===== src/rtl/fsqrt_sched.sv =====
// Round-robin scheduler sharing one external combinational square-root unit among NREQ requesters.
// Optional macro FSQRT_SCHED_INV_EN turns negative non-zero operands into a quiet NaN with rsp_inv set.
module fsqrt_sched #(
  parameter int NREQ  = 4,
  parameter int LAT   = 2,
  parameter int DEPTH = 2
) (
  input  logic                 clk,
  input  logic                 rst_n,
  input  logic [NREQ-1:0]      req_valid,
  input  logic [32*NREQ-1:0]   req_data,
  output logic [NREQ-1:0]      req_ready,
  output logic [31:0]          sqrt_in,
  input  logic [31:0]          sqrt_out,
  output logic                 rsp_valid,
  input  logic                 rsp_ready,
  output logic [31:0]          rsp_data,
  output logic [2:0]           rsp_id,
  output logic                 rsp_inv
);

  localparam int PW = $clog2(NREQ);
  localparam int AW = $clog2(DEPTH);
  localparam int CW = AW + 1;

  typedef enum logic {IDLE, BUSY} state_t;

  state_t          state;
  logic [3:0]      cnt;
  logic [PW-1:0]   ptr;
  logic [2:0]      tag;
  logic [AW-1:0]   wr_idx;
  logic [AW-1:0]   rd_idx;
  logic [CW-1:0]   count;

  logic [NREQ-1:0] grant_oh;
  logic [2:0]      grant_idx;
  logic [31:0]     grant_data;
  logic            grant_any;
  logic            can_issue;
  logic            handshake;
  logic            push;
  logic            pop;
  logic [31:0]     push_data;

  logic [31:0]     mem_data [DEPTH];
  logic [2:0]      mem_id   [DEPTH];

`ifdef FSQRT_SCHED_INV_EN
  logic            inv_q;
  logic            mem_inv  [DEPTH];
`endif

  // Search from the pointer to the top first, then wrap to the indices below it.
  always_comb begin
    grant_oh   = '0;
    grant_idx  = '0;
    grant_data = '0;
    grant_any  = 1'b0;
    for (int i = 0; i < NREQ; i++) begin
      if (!grant_any && req_valid[i] && (i >= int'(ptr))) begin
        grant_any   = 1'b1;
        grant_oh[i] = 1'b1;
        grant_idx   = 3'(i);
        grant_data  = req_data[32*i +: 32];
      end
    end
    for (int i = 0; i < NREQ; i++) begin
      if (!grant_any && req_valid[i] && (i < int'(ptr))) begin
        grant_any   = 1'b1;
        grant_oh[i] = 1'b1;
        grant_idx   = 3'(i);
        grant_data  = req_data[32*i +: 32];
      end
    end
  end

  // Issue only when the FIFO can absorb the result, so a push can never overflow.
  assign can_issue = rst_n && (state == IDLE) && (count < CW'(DEPTH));
  assign req_ready = can_issue ? grant_oh : '0;
  assign handshake = can_issue && grant_any;
  assign push      = (state == BUSY) && (cnt == 4'd0);
  assign rsp_valid = (count != '0);
  assign pop       = rsp_valid && rsp_ready;

`ifdef FSQRT_SCHED_INV_EN
  assign push_data = inv_q ? 32'h7FC0_0000 : sqrt_out;
  assign rsp_inv   = rsp_valid ? mem_inv[rd_idx] : 1'b0;
`else
  assign push_data = sqrt_out;
  assign rsp_inv   = 1'b0;
`endif

  assign rsp_data = rsp_valid ? mem_data[rd_idx] : '0;
  assign rsp_id   = rsp_valid ? mem_id[rd_idx]   : '0;

  always_ff @(posedge clk or negedge rst_n) begin
    if (!rst_n) begin
      state   <= IDLE;
      cnt     <= '0;
      ptr     <= '0;
      tag     <= '0;
      sqrt_in <= '0;
      wr_idx  <= '0;
      rd_idx  <= '0;
      count   <= '0;
`ifdef FSQRT_SCHED_INV_EN
      inv_q   <= 1'b0;
`endif
    end else begin
      case (state)
        IDLE: begin
          if (handshake) begin
            sqrt_in <= grant_data;
            tag     <= grant_idx;
            ptr     <= PW'((int'(grant_idx) + 1) % NREQ);
            cnt     <= 4'(LAT - 1);
            state   <= BUSY;
`ifdef FSQRT_SCHED_INV_EN
            inv_q   <= grant_data[31] && (grant_data[30:0] != 31'd0);
`endif
          end
        end
        BUSY: begin
          if (cnt == 4'd0) begin
            state <= IDLE;
          end else begin
            cnt <= cnt - 4'd1;
          end
        end
        default: state <= IDLE;
      endcase

      if (push) begin
        wr_idx <= wr_idx + 1'b1;
      end
      if (pop) begin
        rd_idx <= rd_idx + 1'b1;
      end
      case ({push, pop})
        2'b10:   count <= count + 1'b1;
        2'b01:   count <= count - 1'b1;
        default: count <= count;
      endcase
    end
  end

  // Storage needs no reset: entries are only visible while counted as occupied.
  always_ff @(posedge clk) begin
    if (push) begin
      mem_data[wr_idx] <= push_data;
      mem_id[wr_idx]   <= tag;
`ifdef FSQRT_SCHED_INV_EN
      mem_inv[wr_idx]  <= inv_q;
`endif
    end
  end

endmodule


===== config.mk =====
export PLATFORM = ihp-sg13g2
export DESIGN_NAME = fsqrt_sched
export DESIGN_NICKNAME = d
export VERILOG_FILES = /design/src/rtl/fsqrt_sched.sv
export SDC_FILE = /design/constraint.sdc
export NUM_CORES = 1
export LEC_CHECK = 0
export BUFFER_PORTS_ARGS = -buffer_cell sg13g2_buf_2
export CORE_ASPECT_RATIO = 1.5
export CORE_MARGIN = 35
export CORE_UTILIZATION = 55
export CTS_BUF_LIST = sg13g2_buf_8
export DETAILED_ROUTE_END_ITERATION = 16
export GPL_ROUTABILITY_DRIVEN = 0
export MAX_ROUTING_LAYER = Metal4
export PLACE_DENSITY = 0.95
export SKIP_LAST_GASP = 1
export SLEW_MARGIN = 0
export SYNTH_ARGS = -nofsm -noshare
export SYNTH_HDL_FRONTEND = slang
export SYNTH_SLANG_ARGS = --single-unit

===== constraint.sdc =====
create_clock -name clk -period 4.07 [get_ports clk]
set_input_delay 1.221 -clock clk [delete_from_list [all_inputs] [get_ports clk]]
set_output_delay 1.221 -clock clk [all_outputs]
set_load 0.03 [all_outputs]

===== ihp-sg13g2_excerpts/config.mk =====
# From ihp-sg13g2/config.mk (excerpt)
# The design's config.mk overrides what is set with ?=.
export DONT_USE_CELLS += \
sg13g2_lgcp_1 \
sg13g2_sighold \
sg13g2_slgcp_1 \
sg13g2_dfrbp_2
export MIN_ROUTING_LAYER    ?= Metal2
export MAX_ROUTING_LAYER    ?= Metal5

===== ihp-sg13g2_excerpts/tech.lef =====
# From ihp-sg13g2/lef/sg13g2_tech.lef (excerpt)
LAYER Metal2
  TYPE ROUTING ;
  DIRECTION VERTICAL ;
  PITCH 0.48 ;
  WIDTH 0.20 ;
END Metal2
LAYER Metal3
  TYPE ROUTING ;
  DIRECTION HORIZONTAL ;
  PITCH 0.42 ;
  WIDTH 0.20 ;
END Metal3
LAYER Metal4
  TYPE ROUTING ;
  DIRECTION VERTICAL ;
  PITCH 0.48 ;
  WIDTH 0.20 ;
END Metal4
LAYER Metal5
  TYPE ROUTING ;
  DIRECTION HORIZONTAL ;
  PITCH 0.42 ;
  WIDTH 0.20 ;
END Metal5
# From ihp-sg13g2/lef/sg13g2_stdcell.lef (excerpt)
SITE CoreSite
  CLASS CORE ;
  SIZE 0.48 BY 3.78 ;
END CoreSite

===== ihp-sg13g2_excerpts/setRC.tcl =====
# From ihp-sg13g2/setRC.tcl (excerpt)
# Resistance in kohm and capacitance in pF, per um of wire. Final timing uses extracted values instead.
set_layer_rc -layer Metal2 -resistance 2.53519E-03 -capacitance 1.69121E-04
set_layer_rc -layer Metal3 -resistance 1.54329E-03 -capacitance 1.82832E-04
set_layer_rc -layer Metal4 -resistance 6.31424E-04 -capacitance 1.66454E-04
set_layer_rc -layer Metal5 -resistance 6.84051E-04 -capacitance 8.57431E-05
set_wire_rc -signal -resistance 2.07259E-03 -capacitance 1.73072E-04
set_wire_rc -clock -resistance 2.48603E-03 -capacitance 1.44812E-04

===== ihp-sg13g2_excerpts/cells.lib =====
/* Parts of the Liberty data used for synthesis and timing (excerpt, values as in the source). It
   holds, for a selection of cell families, the type with the most total area after synthesis (run
   1). It also covers part of the worst setup path after layout (run 1). Delay tables are given for
   some arcs of that path, cut to the rows and columns near its slews and loads. Other cells,
   attributes and tables are omitted. */
/* ihp-sg13g2/lib/sg13g2_stdcell_typ_1p20V_25C.lib */
library (sg13g2_stdcell_typ_1p20V_25C) {
  delay_model : table_lookup;
  capacitive_load_unit (1,pf);
  leakage_power_unit : "1pW";
  time_unit : "1ns";
  voltage_unit : "1V";
  nom_temperature : 25;
  nom_voltage : 1.2;
  operating_conditions (sg13g2_stdcell_typ_1p20V_25C) {
    process : 1;
    temperature : 25;
    voltage : 1.2;
  }
  lu_table_template (TIMING_DELAY_7x7ds1) {
    variable_1 : input_net_transition;
    variable_2 : total_output_net_capacitance;
  }
  cell (sg13g2_a22oi_1) {
    area : 10.8486;
    cell_leakage_power : 138.865;
    pin (Y) {
      direction : "output";
      function : "!((A1*A2)+(B1*B2))";
      max_capacitance : 0.3;
    }
    pin (A1) {
      direction : "input";
      capacitance : 0.00310361;
    }
    pin (A2) {
      direction : "input";
      capacitance : 0.00309569;
    }
    pin (B1) {
      direction : "input";
      capacitance : 0.00303787;
    }
    pin (B2) {
      direction : "input";
      capacitance : 0.00301539;
    }
  }
  cell (sg13g2_and2_1) {
    area : 9.072;
    pin (X) {
      direction : "output";
      function : "(A*B)";
      max_capacitance : 0.3;
      timing () {
        related_pin : "B";
        timing_sense : positive_unate;
        timing_type : combinational;
        cell_rise (TIMING_DELAY_7x7ds1) {
          index_1 ("0.0966, 0.174, 0.3294");
          index_2 ("0.001, 0.0234, 0.039");
          values ( \
            "0.101782, 0.171414, 0.21506", \
            "0.12286, 0.19369, 0.237393", \
            "0.153264, 0.226618, 0.270243" \
          );
        }
      }
    }
    pin (A) {
      direction : "input";
      capacitance : 0.00254256;
    }
    pin (B) {
      direction : "input";
      capacitance : 0.00253612;
    }
  }
  cell (sg13g2_buf_2) {
    area : 9.072;
    pin (X) {
      direction : "output";
      function : "A";
      max_capacitance : 0.6;
      timing () {
        related_pin : "A";
        timing_sense : positive_unate;
        timing_type : combinational;
        cell_fall (TIMING_DELAY_7x7ds1) {
          index_1 ("0.0186, 0.0966");
          index_2 ("0.001, 0.0468");
          values ( \
            "0.0610477, 0.122568", \
            "0.0973287, 0.160149" \
          );
        }
      }
    }
    pin (A) {
      direction : "input";
      capacitance : 0.00261926;
    }
  }
  cell (sg13g2_dfrbpq_1) {
    area : 48.9888;
    cell_leakage_power : 510.516;
    pin (Q) {
      direction : "output";
      function : "IQ";
      max_capacitance : 0.3;
    }
    pin (CLK) {
      direction : "input";
      capacitance : 0.00276968;
    }
    pin (D) {
      direction : "input";
      capacitance : 0.00141962;
    }
    pin (RESET_B) {
      direction : "input";
      capacitance : 0.00508666;
    }
    ff (IQ,IQN) {
      clear : "RESET_B'";
      clocked_on : "CLK";
      next_state : "D";
    }
  }
  cell (sg13g2_inv_1) {
    area : 5.4432;
    cell_leakage_power : 63.0032;
    pin (Y) {
      direction : "output";
      function : "!(A)";
      max_capacitance : 0.3;
    }
    pin (A) {
      direction : "input";
      capacitance : 0.00286745;
    }
  }
  cell (sg13g2_mux2_1) {
    area : 18.144;
    cell_leakage_power : 246.339;
    pin (X) {
      direction : "output";
      function : "(!S*A0)+(S*A1)";
      max_capacitance : 0.3;
    }
    pin (A0) {
      direction : "input";
      capacitance : 0.00278055;
    }
    pin (A1) {
      direction : "input";
      capacitance : 0.00288461;
    }
    pin (S) {
      direction : "input";
      capacitance : 0.00505031;
    }
  }
  cell (sg13g2_nand2b_1) {
    area : 9.072;
    cell_leakage_power : 128.618;
    pin (Y) {
      direction : "output";
      function : "!(!A_N*B)";
      max_capacitance : 0.3;
    }
    pin (A_N) {
      direction : "input";
      capacitance : 0.00224218;
    }
    pin (B) {
      direction : "input";
      capacitance : 0.00302537;
    }
  }
  cell (sg13g2_nor2_1) {
    area : 7.2576;
    pin (Y) {
      direction : "output";
      function : "!(A+B)";
      max_capacitance : 0.3;
      timing () {
        related_pin : "A";
        timing_sense : negative_unate;
        timing_type : combinational;
        cell_rise (TIMING_DELAY_7x7ds1) {
          index_1 ("0.0186, 0.0966");
          index_2 ("0.001, 0.0234");
          values ( \
            "0.0419479, 0.172917", \
            "0.0656106, 0.20404" \
          );
        }
      }
      timing () {
        related_pin : "B";
        timing_sense : negative_unate;
        timing_type : combinational;
        cell_fall (TIMING_DELAY_7x7ds1) {
          index_1 ("0.0966, 0.174");
          index_2 ("0.001, 0.0234");
          values ( \
            "0.0431965, 0.119781", \
            "0.0545436, 0.154157" \
          );
        }
      }
    }
    pin (A) {
      direction : "input";
      capacitance : 0.00304068;
    }
    pin (B) {
      direction : "input";
      capacitance : 0.00291906;
    }
  }
}

# Yosys cells after proc, flatten, opt, wreduce, memory -nomap -nowiden
# Memories as Yosys holds them, arrays and structs flattened.
# Cells that the tools add are included.
dict set report op_classes {
  magnitude_cmp 7
  mux 38
  n_reduce_logical 28
  bitwise_logic 1
  addsub 6
  eq_ne 4
}
# op n
set ops {}
lappend ops {{32-bit two-way mux} 8}
lappend ops {{1-bit two-way mux} 18}
lappend ops {{3-bit two-way mux} 6}
lappend ops {{1-bit logical AND} 17}
lappend ops {{4-bit two-way mux} 3}
lappend ops {{4-bit one-hot mux with 2 select lines} 1}
lappend ops {{1-bit logical NOT} 6}
lappend ops {{2-bit by 1-bit adder with 2-bit output, second input constant} 2}
lappend ops {{1-bit by 2-bit greater-or-equal comparator with 1-bit output, first input constant} 2}
lappend ops {{4-bit logical NOT} 1}
lappend ops {{1-bit by 2-bit < comparator with 1-bit output, first input constant} 2}
lappend ops {{2-bit != test, second input constant} 2}
lappend ops {{2-bit one-hot mux with 2 select lines} 1}
lappend ops {{2-bit AND reduction} 2}
lappend ops {{2-bit nonzero test} 2}
lappend ops {{4-bit by 1-bit subtractor with 4-bit output, second input constant} 1}
lappend ops {{1-bit adder, second input constant} 2}
lappend ops {{2-bit by 1-bit equality test with 1-bit output, second input constant} 1}
lappend ops {{2-bit equality test, second input constant} 1}
lappend ops {{2-bit greater-or-equal comparator, first input constant} 1}
lappend ops {{2-bit < comparator, first input constant} 1}
lappend ops {{2-bit < comparator, second input constant} 1}
lappend ops {{1-bit one-hot mux with 2 select lines} 1}
lappend ops {{2-bit by 1-bit subtractor with 2-bit output, second input constant} 1}
lappend ops {{1-bit inverter} 1}
dict set report totals {
  out_inout_bits 73
  n_memories 2
  mem_bits_rw 70
  ff_bits 46
  word_cells 94
}
# memory words word_bits read_ports rd_clocked_by_memory_dff write_ports line_no
set memory_table {}
lappend memory_table {mem_data 2 32 1 0 1 46} ;# logic [31:0] mem_data [DEPTH];
lappend memory_table {mem_id 2 3 1 0 1 47} ;# logic [2:0] mem_id [DEPTH];

# Depth between registers and ports, before layout
# Gate-level depths: netlist (run 1).
dict set report depth {
  depth_word 29
  depth_mapped 8
}

# Worst setup path before layout (run 1)
# OpenSTA, ideal clock, no wires.
dict set report synth_timing {
  kind {input -> output}
  start {input port req_valid[2]}
  end {output port req_ready[1]}
  arrival_time_ns 1.903
  setup_slack_ns 0.946
  n_path_buf 3
  cell_stages 7
  path_cell_list {buf_4 -> a21oi_1 -> nor2_1 -> nor3_1 -> buf_4 -> buf_4 -> and2_1}
}
dict set report synth_via {
  elab_chain_cells 15
}
# item line_no
set synth_lines {}
lappend synth_lines {{from (decl)} 10} ;# input logic [NREQ-1:0] req_valid,
lappend synth_lines {{1-bit logical AND * (2 in series)} 61} ;# if (!grant_any && req_valid[i] && (i >= int'(ptr))) begin
lappend synth_lines {{1-bit two-way mux *} 61}
lappend synth_lines {{1-bit logical NOT} 61}
lappend synth_lines {{1-bit logical AND} 61}
lappend synth_lines {{1-bit two-way mux *} 61}
lappend synth_lines {{1-bit logical NOT} 69} ;# if (!grant_any && req_valid[i] && (i < int'(ptr))) begin
lappend synth_lines {{1-bit logical AND (2 in series)} 69}
lappend synth_lines {{1-bit two-way mux *} 69}
lappend synth_lines {{1-bit logical NOT *} 69}
lappend synth_lines {{1-bit logical AND * (2 in series)} 69}
lappend synth_lines {{1-bit two-way mux *} 69}
lappend synth_lines {{4-bit two-way mux *} 80} ;# assign req_ready = can_issue ? grant_oh : '0;
lappend synth_lines {{to (decl)} 12} ;# output logic [NREQ-1:0] req_ready,
# Mark *: on every way between the ends. The rest lies on a longest branch, timed or not.

# Worst setup path after layout (run 1)
dict set report layout_timing {
  start {input port req_valid[0]}
  end {output port req_ready[1]}
}
dict set report layout_via {
  elab_chain_cells 22
  word_cells_on_any_way 23
  classes_between {mux: 8; reduce/logical: 15}
}
# item line_no
set layout_lines {}
lappend layout_lines {{1-bit logical AND} 61}
lappend layout_lines {{1-bit two-way mux} 61}
lappend layout_lines {{1-bit logical NOT} 61}
lappend layout_lines {{1-bit logical AND (2 in series)} 61}
lappend layout_lines {{1-bit two-way mux} 61}
lappend layout_lines {{1-bit logical NOT} 61}
lappend layout_lines {{1-bit logical AND (2 in series)} 61}
lappend layout_lines {{1-bit two-way mux} 61}
lappend layout_lines {{(+2 left out)} n/a}
lappend layout_lines {{1-bit two-way mux} 61}
lappend layout_lines {{1-bit logical NOT} 69}
lappend layout_lines {{1-bit logical AND (2 in series)} 69}
lappend layout_lines {{1-bit two-way mux} 69}
lappend layout_lines {{1-bit logical NOT} 69}
lappend layout_lines {{1-bit logical AND (2 in series)} 69}
lappend layout_lines {{1-bit two-way mux *} 69}
lappend layout_lines {{4-bit two-way mux *} 80}
# Marks and branches as above.

# The excerpt's cells in the synthesized netlist (run 1)
# lib_cell n total_area_um2
set synth_cells_by_type {}
lappend synth_cells_by_type {dfrbpq_1 113 5535.7}
lappend synth_cells_by_type {mux2_1 66 1197.5}
lappend synth_cells_by_type {a22oi_1 64 694.3}
lappend synth_cells_by_type {nand2b_1 37 335.7}
lappend synth_cells_by_type {inv_1 43 234.1}
lappend synth_cells_by_type {nor2_1 9 65.3}
lappend synth_cells_by_type {buf_2 7 63.5}
lappend synth_cells_by_type {and2_1 3 27.2}
lappend synth_cells_by_type {{other types (24)} 196 2253.5}
lappend synth_cells_by_type {total 538 10406.8}

# Slew, load and delay along the final worst setup path (run 1)
# Extracted parasitics: loads include the wires, and delays are computed at the effective capacitance, not at the whole load.
dict set report layout_launch {
  kind {input -> output}
  port_arrival_ns 1.2210
}
# lib_cell pins edges input_wire_delay_ns input_transition_ns output_load_pF arc_delay_ns t_out_ns
set layout_arcs {}
lappend layout_arcs {buf_2 {A to X} {fall to fall} 0.0001 0.0002 0.0283 0.0887 1.3098}
lappend layout_arcs {nor2_1 {A to Y} {fall to rise} 0.0003 0.0547 0.0132 0.1259 1.4360}
lappend layout_arcs {nor2_1 {B to Y} {rise to fall} 0.0001 0.1245 0.0037 0.0576 1.4937}
lappend layout_arcs {nor3_1 {C to Y} {fall to rise} 0.0000 0.0379 0.0222 0.2522 1.7460}
lappend layout_arcs {and2_1 {B to X} {rise to rise} 0.0004 0.3041 0.0128 0.1867 1.9332}
lappend layout_arcs {buf_2 {A to X} {rise to rise} 0.0003 0.0678 0.0365 0.1340 2.0674}
dict set report layout_path_end {
  arrival_time_ns 2.0682
  required_time_ns 2.8490
  setup_slack_ns 0.7808
}

==> results.sh, run 1 <==
export IMPL_slowest_stage="nor3_1"
export IMPL_die_area_um2=43500
export IMPL_fin_setup_tns_ns=0
export IMPL_routed_wirelength_um=29100
export IMPL_grt_setup_unrepaired="false"
export IMPL_start_util=0.573
export IMPL_tightest_slew_ns=0.349
export IMPL_status="finished, violations left"
export IMPL_hp_class="reg -> reg"
export IMPL_yosysUniqueCellTypes=32
export IMPL_final_hold_viol_count=0
export IMPL_top_usage_layer="Metal2"
export IMPL_cts_tree="done"
export IMPL_dieHeight_um=238
export IMPL_ant_nets=0
export IMPL_max_clock_freq_ghz=0.304
export IMPL_slew_limit_headroom=0.861
export IMPL_ys_seq_elements=113
export IMPL_die_width_um=182
export IMPL_final_cell_mix="buf_2, dfrbpq_1, tiehi"
export IMPL_dp_cells=855
export IMPL_gr_usage_metal2=0.186
export IMPL_critPathMaxStageDelay_ns=0.25
export IMPL_final_util=0.770
export IMPL_post_cts_hold_buffer_count=0
export IMPL_endpoint_kind="output port"
export IMPL_wl_per_cell_um=31.6
export IMPL_holdCritStartpoint="cnt[3]"
export IMPL_cp_max_fo=7
export IMPL_fin_crit_sh=0.808
export IMPL_htreeDepth=5
export IMPL_area_growth_pct=34.5
export IMPL_grt_usage=0.121
export IMPL_worstHoldEndpoint="cnt[3]"
export IMPL_viasPerCell=5.69
export IMPL_antenna_cells=0
export IMPL_use_metal3=0.165
export IMPL_syn_inst=538
export IMPL_critPathKind="in -> out"
export IMPL_arrival_ns=2.07
export IMPL_cts_sinks=113
export IMPL_cts_root_buf="buf_8"
export IMPL_ir_worst_vdd_uv=5450
export IMPL_fill_cells=696
export IMPL_num_vias=5231
export IMPL_row_count=43
export IMPL_power_leakage_nw=387
export IMPL_path_cells="buf_2, nor2_1, nor2_1, nor3_1, and2_1, buf_2"
export IMPL_path_buf_inv=2
export IMPL_core_area_um2=18200
export IMPL_slew_violations=0
export IMPL_path_delay_family="simple AND/OR/NAND/NOR gates"
export IMPL_cts_resized=0
export IMPL_synthesis_area_um2=10400
export IMPL_grt_max_degree=17
export IMPL_drive_above_1_share=0.320
export IMPL_clock_path_buffers=3
export IMPL_metal4_usage=0.000690
export IMPL_numCtsBuffers=49
export IMPL_drc=0
export IMPL_reg2reg_to="sqrt_in[29]"
export IMPL_violations="max-fanout violations"
export IMPL_yosys_warnings=1
export IMPL_regToRegStartpoint="ptr[1]"
export IMPL_postCtsSetupRepairBufs=0
export IMPL_drt_iter0_drc=268
export IMPL_grt_antenna_before_repair=0
export IMPL_grt_overflow_total=0
export IMPL_cp_required_ns=2.85
export IMPL_power_density_nw_per_um2=410
export IMPL_dp_hpwl_um=23300
export IMPL_grt_pass1_vias=5414
export IMPL_clock_latency_ns=0.30
export IMPL_clk_pin_slew_ns=0.02
export IMPL_port_buffer_count=237
export IMPL_drv_fanout=1
export IMPL_whs_path_depth=1
export IMPL_period_needed_ns=3.29
export IMPL_io_pins=240
export IMPL_clock_skew_final_ns=0.00595
export IMPL_nWellTaps=0
export IMPL_fin_cells=919
export IMPL_finalSetupViolCount=0
export IMPL_rr_worst_depth=9
export IMPL_synthFlopType="dfrbpq_1"
export IMPL_start_kind="input port"
export IMPL_r2r_slack_ns=2.35
export IMPL_grt_pass1_wl_um=41900
export IMPL_nNetsFinal=1073
export IMPL_final_common_cell="buf_2"
export IMPL_cap_violations=0
export IMPL_post_synth_cell_area_avg_um2=19.3
export IMPL_first_pass_iters=4
export IMPL_yosysSeqAreaShare=0.532
## how the worst max path moves through the flow
| stage | to | startpoint | cells past startpoint |
|---|---|---|---|
| 3_5_place_dp | req_ready[1] | req_valid[0] | 6 |
| 4_1_cts | req_ready[1] | req_valid[0] | 6 |
| 6_report | req_ready[1] | req_valid[0] | 6 |
| 2_1_floorplan | req_ready[1] | req_valid[2] | 7 |
| 3_3_place_gp | req_ready[1] | req_valid[0] | 6 |
| 5_1_grt | req_ready[1] | req_valid[0] | 6 |
## kinds of logic (layout without fill, tap and decap cells)
kind of cell / after synthesis / in the layout / synth area share
flip-flops: 113 / 113 / 0.532
AO/OA/AOI/OAI: 150 / 150 / 0.159
buffers and inverters: 92 / 405 / 0.0928
XOR/XNOR: 4 / 4 / 0.00558
multiplexers: 68 / 68 / 0.119
other: 2 / 70 / 0.00139
AND/OR/NAND/NOR: 109 / 109 / 0.0907
## power breakdown
part	total (W)	switching, W	internal, W
registers	0.00246	0.000204	0.00226
clock network	0.00128	0.000396	0.000889
logic	0.00199	0.00117	0.000819
## Yosys cell counts (4+ instances only)
cell type,number,area share
dfrbpq_1,113,0.53
mux2_1,66,0.12
a22oi_1,64,0.067
a21oi_1,43,0.037
inv_1,43,0.022
nand2_1,37,0.026
nand2b_1,37,0.032
a221oi_1,32,0.045
buf_1,16,0.011
buf_4,14,0.020
o21ai_1,10,0.0087
buf_8,9,0.020
nor2_1,9,0.0063
buf_2,7,0.0061
nor3_1,5,0.0044
nor2b_1,4,0.0035
## final cells by class
cell class | count | area (um2) | area share
Sequential cell | 113 | 5540 | 0.395
Multi-Input combinational cell | 331 | 3890 | 0.278
Timing Repair Buffer | 298 | 2590 | 0.185
Clock buffer | 49 | 1160 | 0.0825
Tie cell | 70 | 508 | 0.0363
Inverter | 43 | 234 | 0.0167
Clock inverter | 15 | 81.6 | 0.00583
## through the flow
step	cell area, um2	power, W	worst slack, ns	hold WS (ns)
3_3_place_gp	12800	0.00436	0.864	0.268
5_1_grt	14000	0.00601	0.707	0.280
6_report	14000	0.00574	0.781	0.274
3_5_place_dp	12800	0.00443	0.813	0.269
4_1_cts	14000	0.00575	0.801	0.277
2_1_floorplan	10900	0.00385	0.946	0.259
## sequential cells by signal, summed over array words and instances (netlist names)
signal / cells
mem_data: 64
mem_id: 4
rd_idx: 1
tag: 2
wr_idx: 1
count: 2
sqrt_in: 32
cnt: 4
state: 1
ptr: 2
## layer usage
layer | vias to the layer above | wire length (um)
Metal1 | 2705 | -
Metal2 | 2366 | 12800
Metal3 | 160 | 15300
Metal4 | 0 | 885
Metal5 | - | 0
## worst register-to-register path, stage by stage (launching register included)
cell      delay [ns]
dfrbpq_1        0.23
a21oi_1         0.09
nor2_1          0.04
nor3_1          0.27
buf_1           0.21
buf_1           0.16
buf_1           0.16
buf_1           0.19
a221oi_1        0.13
a22oi_1         0.10
Power figures use the tool's default switching activity.
==> run 2, diff against run 1 <==
--- a/config.mk
+++ b/config.mk
@@ -5,15 +5,16 @@
 export SDC_FILE = /design/constraint.sdc
 export NUM_CORES = 1
 export LEC_CHECK = 0
+export ABC_AREA = 1
 export BUFFER_PORTS_ARGS = -buffer_cell sg13g2_buf_2
 export CORE_ASPECT_RATIO = 1.5
 export CORE_MARGIN = 35
-export CORE_UTILIZATION = 55
+export CORE_UTILIZATION = 53
 export CTS_BUF_LIST = sg13g2_buf_8
 export DETAILED_ROUTE_END_ITERATION = 16
 export GPL_ROUTABILITY_DRIVEN = 0
 export MAX_ROUTING_LAYER = Metal4
-export PLACE_DENSITY = 0.95
+export PLACE_DENSITY = 0.92
 export SKIP_LAST_GASP = 1
 export SLEW_MARGIN = 0
 export SYNTH_ARGS = -nofsm -noshare
==> constraint.sdc (replaced) <==
create_clock -name clk -period 3.2 [get_ports clk]
set_input_delay 0.96 -clock clk [delete_from_list [all_inputs] [get_ports clk]]
set_output_delay 0.96 -clock clk [all_outputs]
set_load 0.03 [all_outputs]
==> run 2 against run 1 <==
The run still ends with max-fanout violations unresolved; utilization down 4.1 points; global-route usage up 0.91 points; power up 31%; clock power up 29%; final area up 8.7%; register-to-register slack worse by 1.0 ns; flip-flop and latch count unchanged; worst hold slack better by 0.014 ns; routed wire length up 17%; critical path type unchanged; critical endpoint is now req_ready[2].
==> results.sh, run 2 <==
export IMPL_cp_required_ns=2.24
export IMPL_rr_worst_depth=11
export IMPL_power_density_nw_per_um2=495
export IMPL_cap_violations=0
export IMPL_post_cts_hold_buffer_count=0
export IMPL_ys_seq_elements=113
export IMPL_worstHoldEndpoint="mem_data[0][27]"
export IMPL_reg2reg_to="mem_data[1][1]"
export IMPL_drt_iter0_drc=502
export IMPL_seqPwrFrac=0.414
export IMPL_fin_setup_tns_ns=0
export IMPL_routed_wirelength_um=33900
export IMPL_holdCritStartpoint="mem_data[0][27]"
export IMPL_endpoint_kind="output port"
export IMPL_dp_cells=1109
export IMPL_dieHeight_um=250
export IMPL_grt_setup_unrepaired="false"
export IMPL_num_vias=6639
export IMPL_ir_worst_vdd_uv=12000
export IMPL_synth_area_leader_cell="dfrbpq_1"
export IMPL_netSwitchingPower_w=0.00252
export IMPL_syn_inst=783
export IMPL_viasPerCell=5.66
export IMPL_largest_reg_flops=64
export IMPL_cts_tree="done"
export IMPL_io_pins=240
export IMPL_arrival_ns=1.92
export IMPL_p_clk_frac=0.219
export IMPL_row_count=46
export IMPL_drc=0
export IMPL_regMostFlops="mem_data"
export IMPL_final_hold_viol_count=0
export IMPL_grt_overflow_total=0
export IMPL_clock_path_buffers=3
export IMPL_ant_nets=0
export IMPL_final_cell_mix="buf_2, dfrbpq_1, o21ai_1"
export IMPL_nNetsFinal=1327
export IMPL_finalSetupViolCount=0
export IMPL_yosysSeqAreaShare=0.482
export IMPL_synth_top_area_frac=0.482
export IMPL_postCtsSetupRepairBufs=0
export IMPL_hold_slack_ns=0.289
export IMPL_grt_pass1_vias=6399
export IMPL_power_total_w=0.00753
export IMPL_grt_antenna_before_repair=0
export IMPL_yosysUniqueCellTypes=27
export IMPL_synthesis_area_um2=11500
export IMPL_start_kind="input port"
export IMPL_synthFlopType="dfrbpq_1"
export IMPL_cts_resized=0
export IMPL_start_util=0.551
export IMPL_internal_power_w=0.00501
export IMPL_numCtsBuffers=49
export IMPL_whs_path_depth=2
export IMPL_status="finished, violations left"
export IMPL_final_common_cell="buf_2"
export IMPL_grt_usage=0.130
export IMPL_hp_class="reg -> reg"
export IMPL_antenna_cells=0
export IMPL_power_leakage_nw=475
export IMPL_period_needed_ns=2.88
export IMPL_cts_sinks=113
export IMPL_drv_fanout=1
export IMPL_core_area_um2=20900
export IMPL_cp_max_fo=4
export IMPL_cts_root_buf="buf_8"
export IMPL_reg_top3="mem_data x64, sqrt_in x32"
export IMPL_clock_latency_ns=0.30
export IMPL_clk_pin_slew_ns=0.02
export IMPL_ys_top_cells_by_area="dfrbpq_1, o21ai_1, nand3_1, nand2_1, a21oi_1"
export IMPL_violations="max-fanout violations"
export IMPL_combPwrFrac=0.367
export IMPL_slew_violations=0
export IMPL_nWellTaps=0
export IMPL_synthTopCellsByCount="dfrbpq_1, o21ai_1, nand3_1"
export IMPL_wl_per_cell_um=28.9
export IMPL_first_pass_iters=5
export IMPL_slew_limit_headroom=0.906
export IMPL_tightest_slew_ns=0.236
export IMPL_area_growth_pct=32.5
export IMPL_clock_skew_final_ns=0.00633
export IMPL_regToRegStartpoint="cnt[0]"
export IMPL_port_buffer_count=237
export IMPL_fin_crit_sh=0.899
export IMPL_grt_max_degree=17
export IMPL_yosys_warnings=1
export IMPL_die_area_um2=47600
export IMPL_dp_hpwl_um=26100
export IMPL_r2r_slack_ns=1.33
export IMPL_htreeDepth=5
export IMPL_grt_pass1_wl_um=49300
export IMPL_post_synth_cell_area_avg_um2=14.7
export IMPL_die_width_um=190
export IMPL_max_clock_freq_ghz=0.348
export IMPL_drive_above_1_share=0.276
export IMPL_yosysMostFrequentCell="dfrbpq_1"
export IMPL_fill_cells=916
export IMPL_sw_frac_of_total=0.335
export IMPL_fin_cells=1173
export IMPL_critPathKind="in -> out"
## run 2: cell count changes after synthesis, sizes merged, moves of 11 or more
cell | previous run | this run
inv | 43 | 85
nand3 | 3 | 102
nand2 | 39 | 91
a221oi | 32 | 0
a21oi | 43 | 69
o21ai | 10 | 105
nor2b | 4 | 98
buf | 49 | 60
mux2 | 68 | 0
a22oi | 64 | 3
## run 2: logic make-up (layout without fill, tap and decap cells)
| group | after synthesis | count (layout) | share of synthesized area |
|---|---|---|---|
| AND/OR/NAND/NOR | 341 | 341 | 0.265 |
| AO/OA/AOI/OAI | 177 | 177 | 0.141 |
| buffers and inverters | 145 | 467 | 0.105 |
| flip-flops | 113 | 113 | 0.482 |
| XOR/XNOR | 5 | 5 | 0.00632 |
| other | 2 | 70 | 0.00126 |
## run 2: worst max path at each step
stage / start / endpoint / slack [ns] / depth (start not counted)
floorplan: req_valid[1] / req_ready[2] / 0.41 / 9
global placement: req_valid[1] / req_ready[2] / 0.35 / 9
detailed placement: req_valid[1] / req_ready[2] / 0.31 / 9
CTS: req_valid[1] / req_ready[2] / 0.31 / 9
global route: req_valid[1] / req_ready[2] / 0.18 / 9
finish: req_valid[1] / req_ready[2] / 0.32 / 9
## run 2: through the flow
| stage | worst slack (ns) | util | instance area (um2) |
|---|---|---|---|
| 2_1_floorplan | 0.412 | - | 12000 |
| 3_3_place_gp | 0.345 | 0.670 | 14000 |
| 3_5_place_dp | 0.313 | 0.670 | 14000 |
| 4_1_cts | 0.312 | 0.730 | 15200 |
| 5_1_grt | 0.180 | 0.730 | 15200 |
| 6_report | 0.323 | 0.730 | 15200 |
## run 2: final cells by class
class	count	area, um2	area share
clock inverter	15	81.6	0.00536
timing repair buffer	318	2740	0.180
clock buffer	49	1160	0.0759
sequential	113	5540	0.364
inverter	85	468	0.0308
tie	70	508	0.0334
multi-input combinational	523	4740	0.311
## run 2: critical path, stage by stage
cell,delay (ns)
buf_2,0.09
inv_4,0.03
nor2_2,0.03
a21oi_2,0.09
nand4_1,0.21
o21ai_1,0.19
nand2_2,0.09
nor2_2,0.07
buf_2,0.15
## run 2: power by group through the flow
stage          clock, W  sequential, W  combinational [W]
4_1_cts         0.00166        0.00312            0.00277
2_1_floorplan         0        0.00323            0.00177
5_1_grt         0.00174        0.00317            0.00303
3_3_place_gp          0        0.00309            0.00260
6_report        0.00165        0.00312            0.00276
3_5_place_dp          0        0.00311            0.00270
## run 2: layer usage
layer	track usage	wire length (um)	vias up
Metal5	-	0	-
Metal4	0.00266	2090	0
Metal3	0.147	15300	341
Metal2	0.235	16500	2960
Metal1	-	-	3338
==> run 3, diff against run 2 <==
--- a/config.mk
+++ b/config.mk
@@ -15,6 +15,7 @@
 export GPL_ROUTABILITY_DRIVEN = 0
 export MAX_ROUTING_LAYER = Metal4
 export PLACE_DENSITY = 0.92
+export RECOVER_POWER = 25
 export SKIP_LAST_GASP = 1
 export SLEW_MARGIN = 0
 export SYNTH_ARGS = -nofsm -noshare
==> run 3 against run 2 <==
The run still ends with max-fanout violations unresolved; sequential power about the same; via count about the same; combinational power about the same; clock-buffer cell count unchanged; clock skew about the same; critical path depth unchanged; worst hold slack worse by 0.0044 ns; highest routed layer unchanged.
==> results.sh, run 3 (synthesized netlist as in run 2, its figures left out) <==
export IMPL_status="finished, violations left"
export IMPL_violations="max-fanout violations"
export IMPL_die_width_um=190
export IMPL_area_growth_pct=32.5
export IMPL_grt_overflow_total=0
export IMPL_clock_latency_ns=0.30
export IMPL_reg_top3="mem_data x64, sqrt_in x32"
export IMPL_first_pass_iters=5
export IMPL_final_common_cell="buf_2"
export IMPL_grt_max_degree=17
export IMPL_slew_limit_headroom=0.874
export IMPL_cap_violations=0
export IMPL_dp_hpwl_um=26100
export IMPL_fin_setup_tns_ns=0
export IMPL_drv_fanout=1
export IMPL_final_hold_viol_count=0
export IMPL_critPathKind="in -> out"
export IMPL_hp_class="reg -> reg"
export IMPL_nNetsFinal=1327
export IMPL_endpoint_kind="output port"
export IMPL_fin_crit_sh=0.899
export IMPL_route_metal4_wl_um=2160
export IMPL_sw_frac_of_total=0.334
export IMPL_clock_skew_final_ns=0.00633
export IMPL_seqPwrFrac=0.414
export IMPL_fin_cells=1173
export IMPL_max_clock_freq_ghz=0.348
export IMPL_ir_worst_vdd_uv=12000
export IMPL_start_util=0.551
export IMPL_rr_worst_depth=11
export IMPL_wl_per_cell_um=28.9
export IMPL_power_density_nw_per_um2=495
export IMPL_period_needed_ns=2.88
export IMPL_worstHoldEndpoint="cnt[3]"
export IMPL_postCtsSetupRepairBufs=0
export IMPL_die_area_um2=47600
export IMPL_antenna_cells=0
export IMPL_cts_sinks=113
export IMPL_cts_root_buf="buf_8"
export IMPL_r2r_slack_ns=1.16
export IMPL_netSwitchingPower_w=0.00252
export IMPL_wirelength_metal2_um=16400
export IMPL_nWellTaps=0
export IMPL_tightest_slew_ns=0.316
export IMPL_critPathMaxStageDelay_ns=0.21
export IMPL_numCtsBuffers=49
export IMPL_core_area_um2=20900
export IMPL_htreeDepth=5
export IMPL_ant_nets=0
export IMPL_final_cell_mix="buf_2, dfrbpq_1, o21ai_1"
export IMPL_cp_required_ns=2.24
export IMPL_arrival_ns=1.92
export IMPL_port_buffer_count=237
export IMPL_num_vias=6644
export IMPL_dp_cells=1109
export IMPL_clock_path_buffers=3
export IMPL_grt_antenna_before_repair=0
export IMPL_regMostFlops="mem_data"
export IMPL_combPwrFrac=0.366
export IMPL_start_kind="input port"
export IMPL_slowest_stage="nand4_1"
export IMPL_row_count=46
export IMPL_viasPerCell=5.66
export IMPL_cts_tree="done"
export IMPL_grt_setup_unrepaired="false"
export IMPL_cts_resized=0
export IMPL_cp_max_fo=4
export IMPL_holdCritStartpoint="cnt[3]"
export IMPL_clk_pin_slew_ns=0.02
export IMPL_wl_metal3_um=15300
export IMPL_finalSetupViolCount=0
export IMPL_cp_startpoint="req_valid[1]"
export IMPL_drc=0
export IMPL_regToRegStartpoint="cnt[0]"
export IMPL_whs_path_depth=1
export IMPL_path_cells="buf_2, inv_4, nor2_2, a21oi_2, nand4_1, o21ai_1, nand2_2, nor2_2, buf_2"
export IMPL_drive_above_1_share=0.275
export IMPL_largest_reg_flops=64
export IMPL_slew_violations=0
export IMPL_grt_pass1_wl_um=49300
export IMPL_routed_wirelength_um=33900
export IMPL_internal_power_w=0.00501
export IMPL_io_pins=240
export IMPL_grt_pass1_vias=6399
export IMPL_p_clk_frac=0.219
export IMPL_power_leakage_nw=475
export IMPL_drt_iter0_drc=502
export IMPL_reg2reg_to="mem_data[1][1]"
export IMPL_dieHeight_um=250
export IMPL_grt_usage=0.130
export IMPL_post_cts_hold_buffer_count=0
==> run 3: how the worst max path moves through the flow <==
stage,cells after the start,slack [ns],end
finish,9,0.32,req_ready[2]
global route,9,0.18,req_ready[2]
CTS,9,0.31,req_ready[2]
detailed placement,9,0.31,req_ready[2]
global placement,9,0.35,req_ready[2]
floorplan,9,0.41,req_ready[2]
==> run 3: final cells by class <==
cell class,instances,area [um2]
fill,918,5650
sequential,113,5540
multi-input combinational,523,4730
timing repair buffer,318,2740
clock buffer,49,1160
tie,70,508
inverter,85,468
clock inverter,15,81.6
==> run 3: power by group through the flow <==
stage,registers [W],clock network [W],logic (W)
after floorplan,0.00323,0,0.00177
after global placement,0.00309,0,0.00260
after detailed placement,0.00311,0,0.00270
after CTS,0.00312,0.00166,0.00277
after global routing,0.00317,0.00174,0.00303
final,0.00312,0.00165,0.00276
==> run 3: per-layer routing <==
metal	GRT usage	vias up	share of wire
Metal1	-	3338	-
Metal2	0.235	2953	0.48
Metal5	-	-	0
Metal4	0.00266	0	0.064
Metal3	0.147	353	0.45
==> run 3: stage by stage <==
step	util	power, W	hold WS, ns	setup slack [ns]	area (um2)
after floorplan	-	0.00500	0.264	0.412	12000
after global placement	0.670	0.00570	0.277	0.345	14000
after detailed placement	0.670	0.00580	0.282	0.313	14000
after CTS	0.730	0.00756	0.290	0.312	15200
after global routing	0.729	0.00793	0.299	0.180	15200
final	0.729	0.00753	0.284	0.323	15200
==> run 3: worst max-delay path: cells and delay by family <==
family / cells / cell delay (ns)
AND/OR/NAND/NOR: 4 / 0.40
AO/OA/AOI/OAI: 2 / 0.28
buffers and inverters: 3 / 0.27
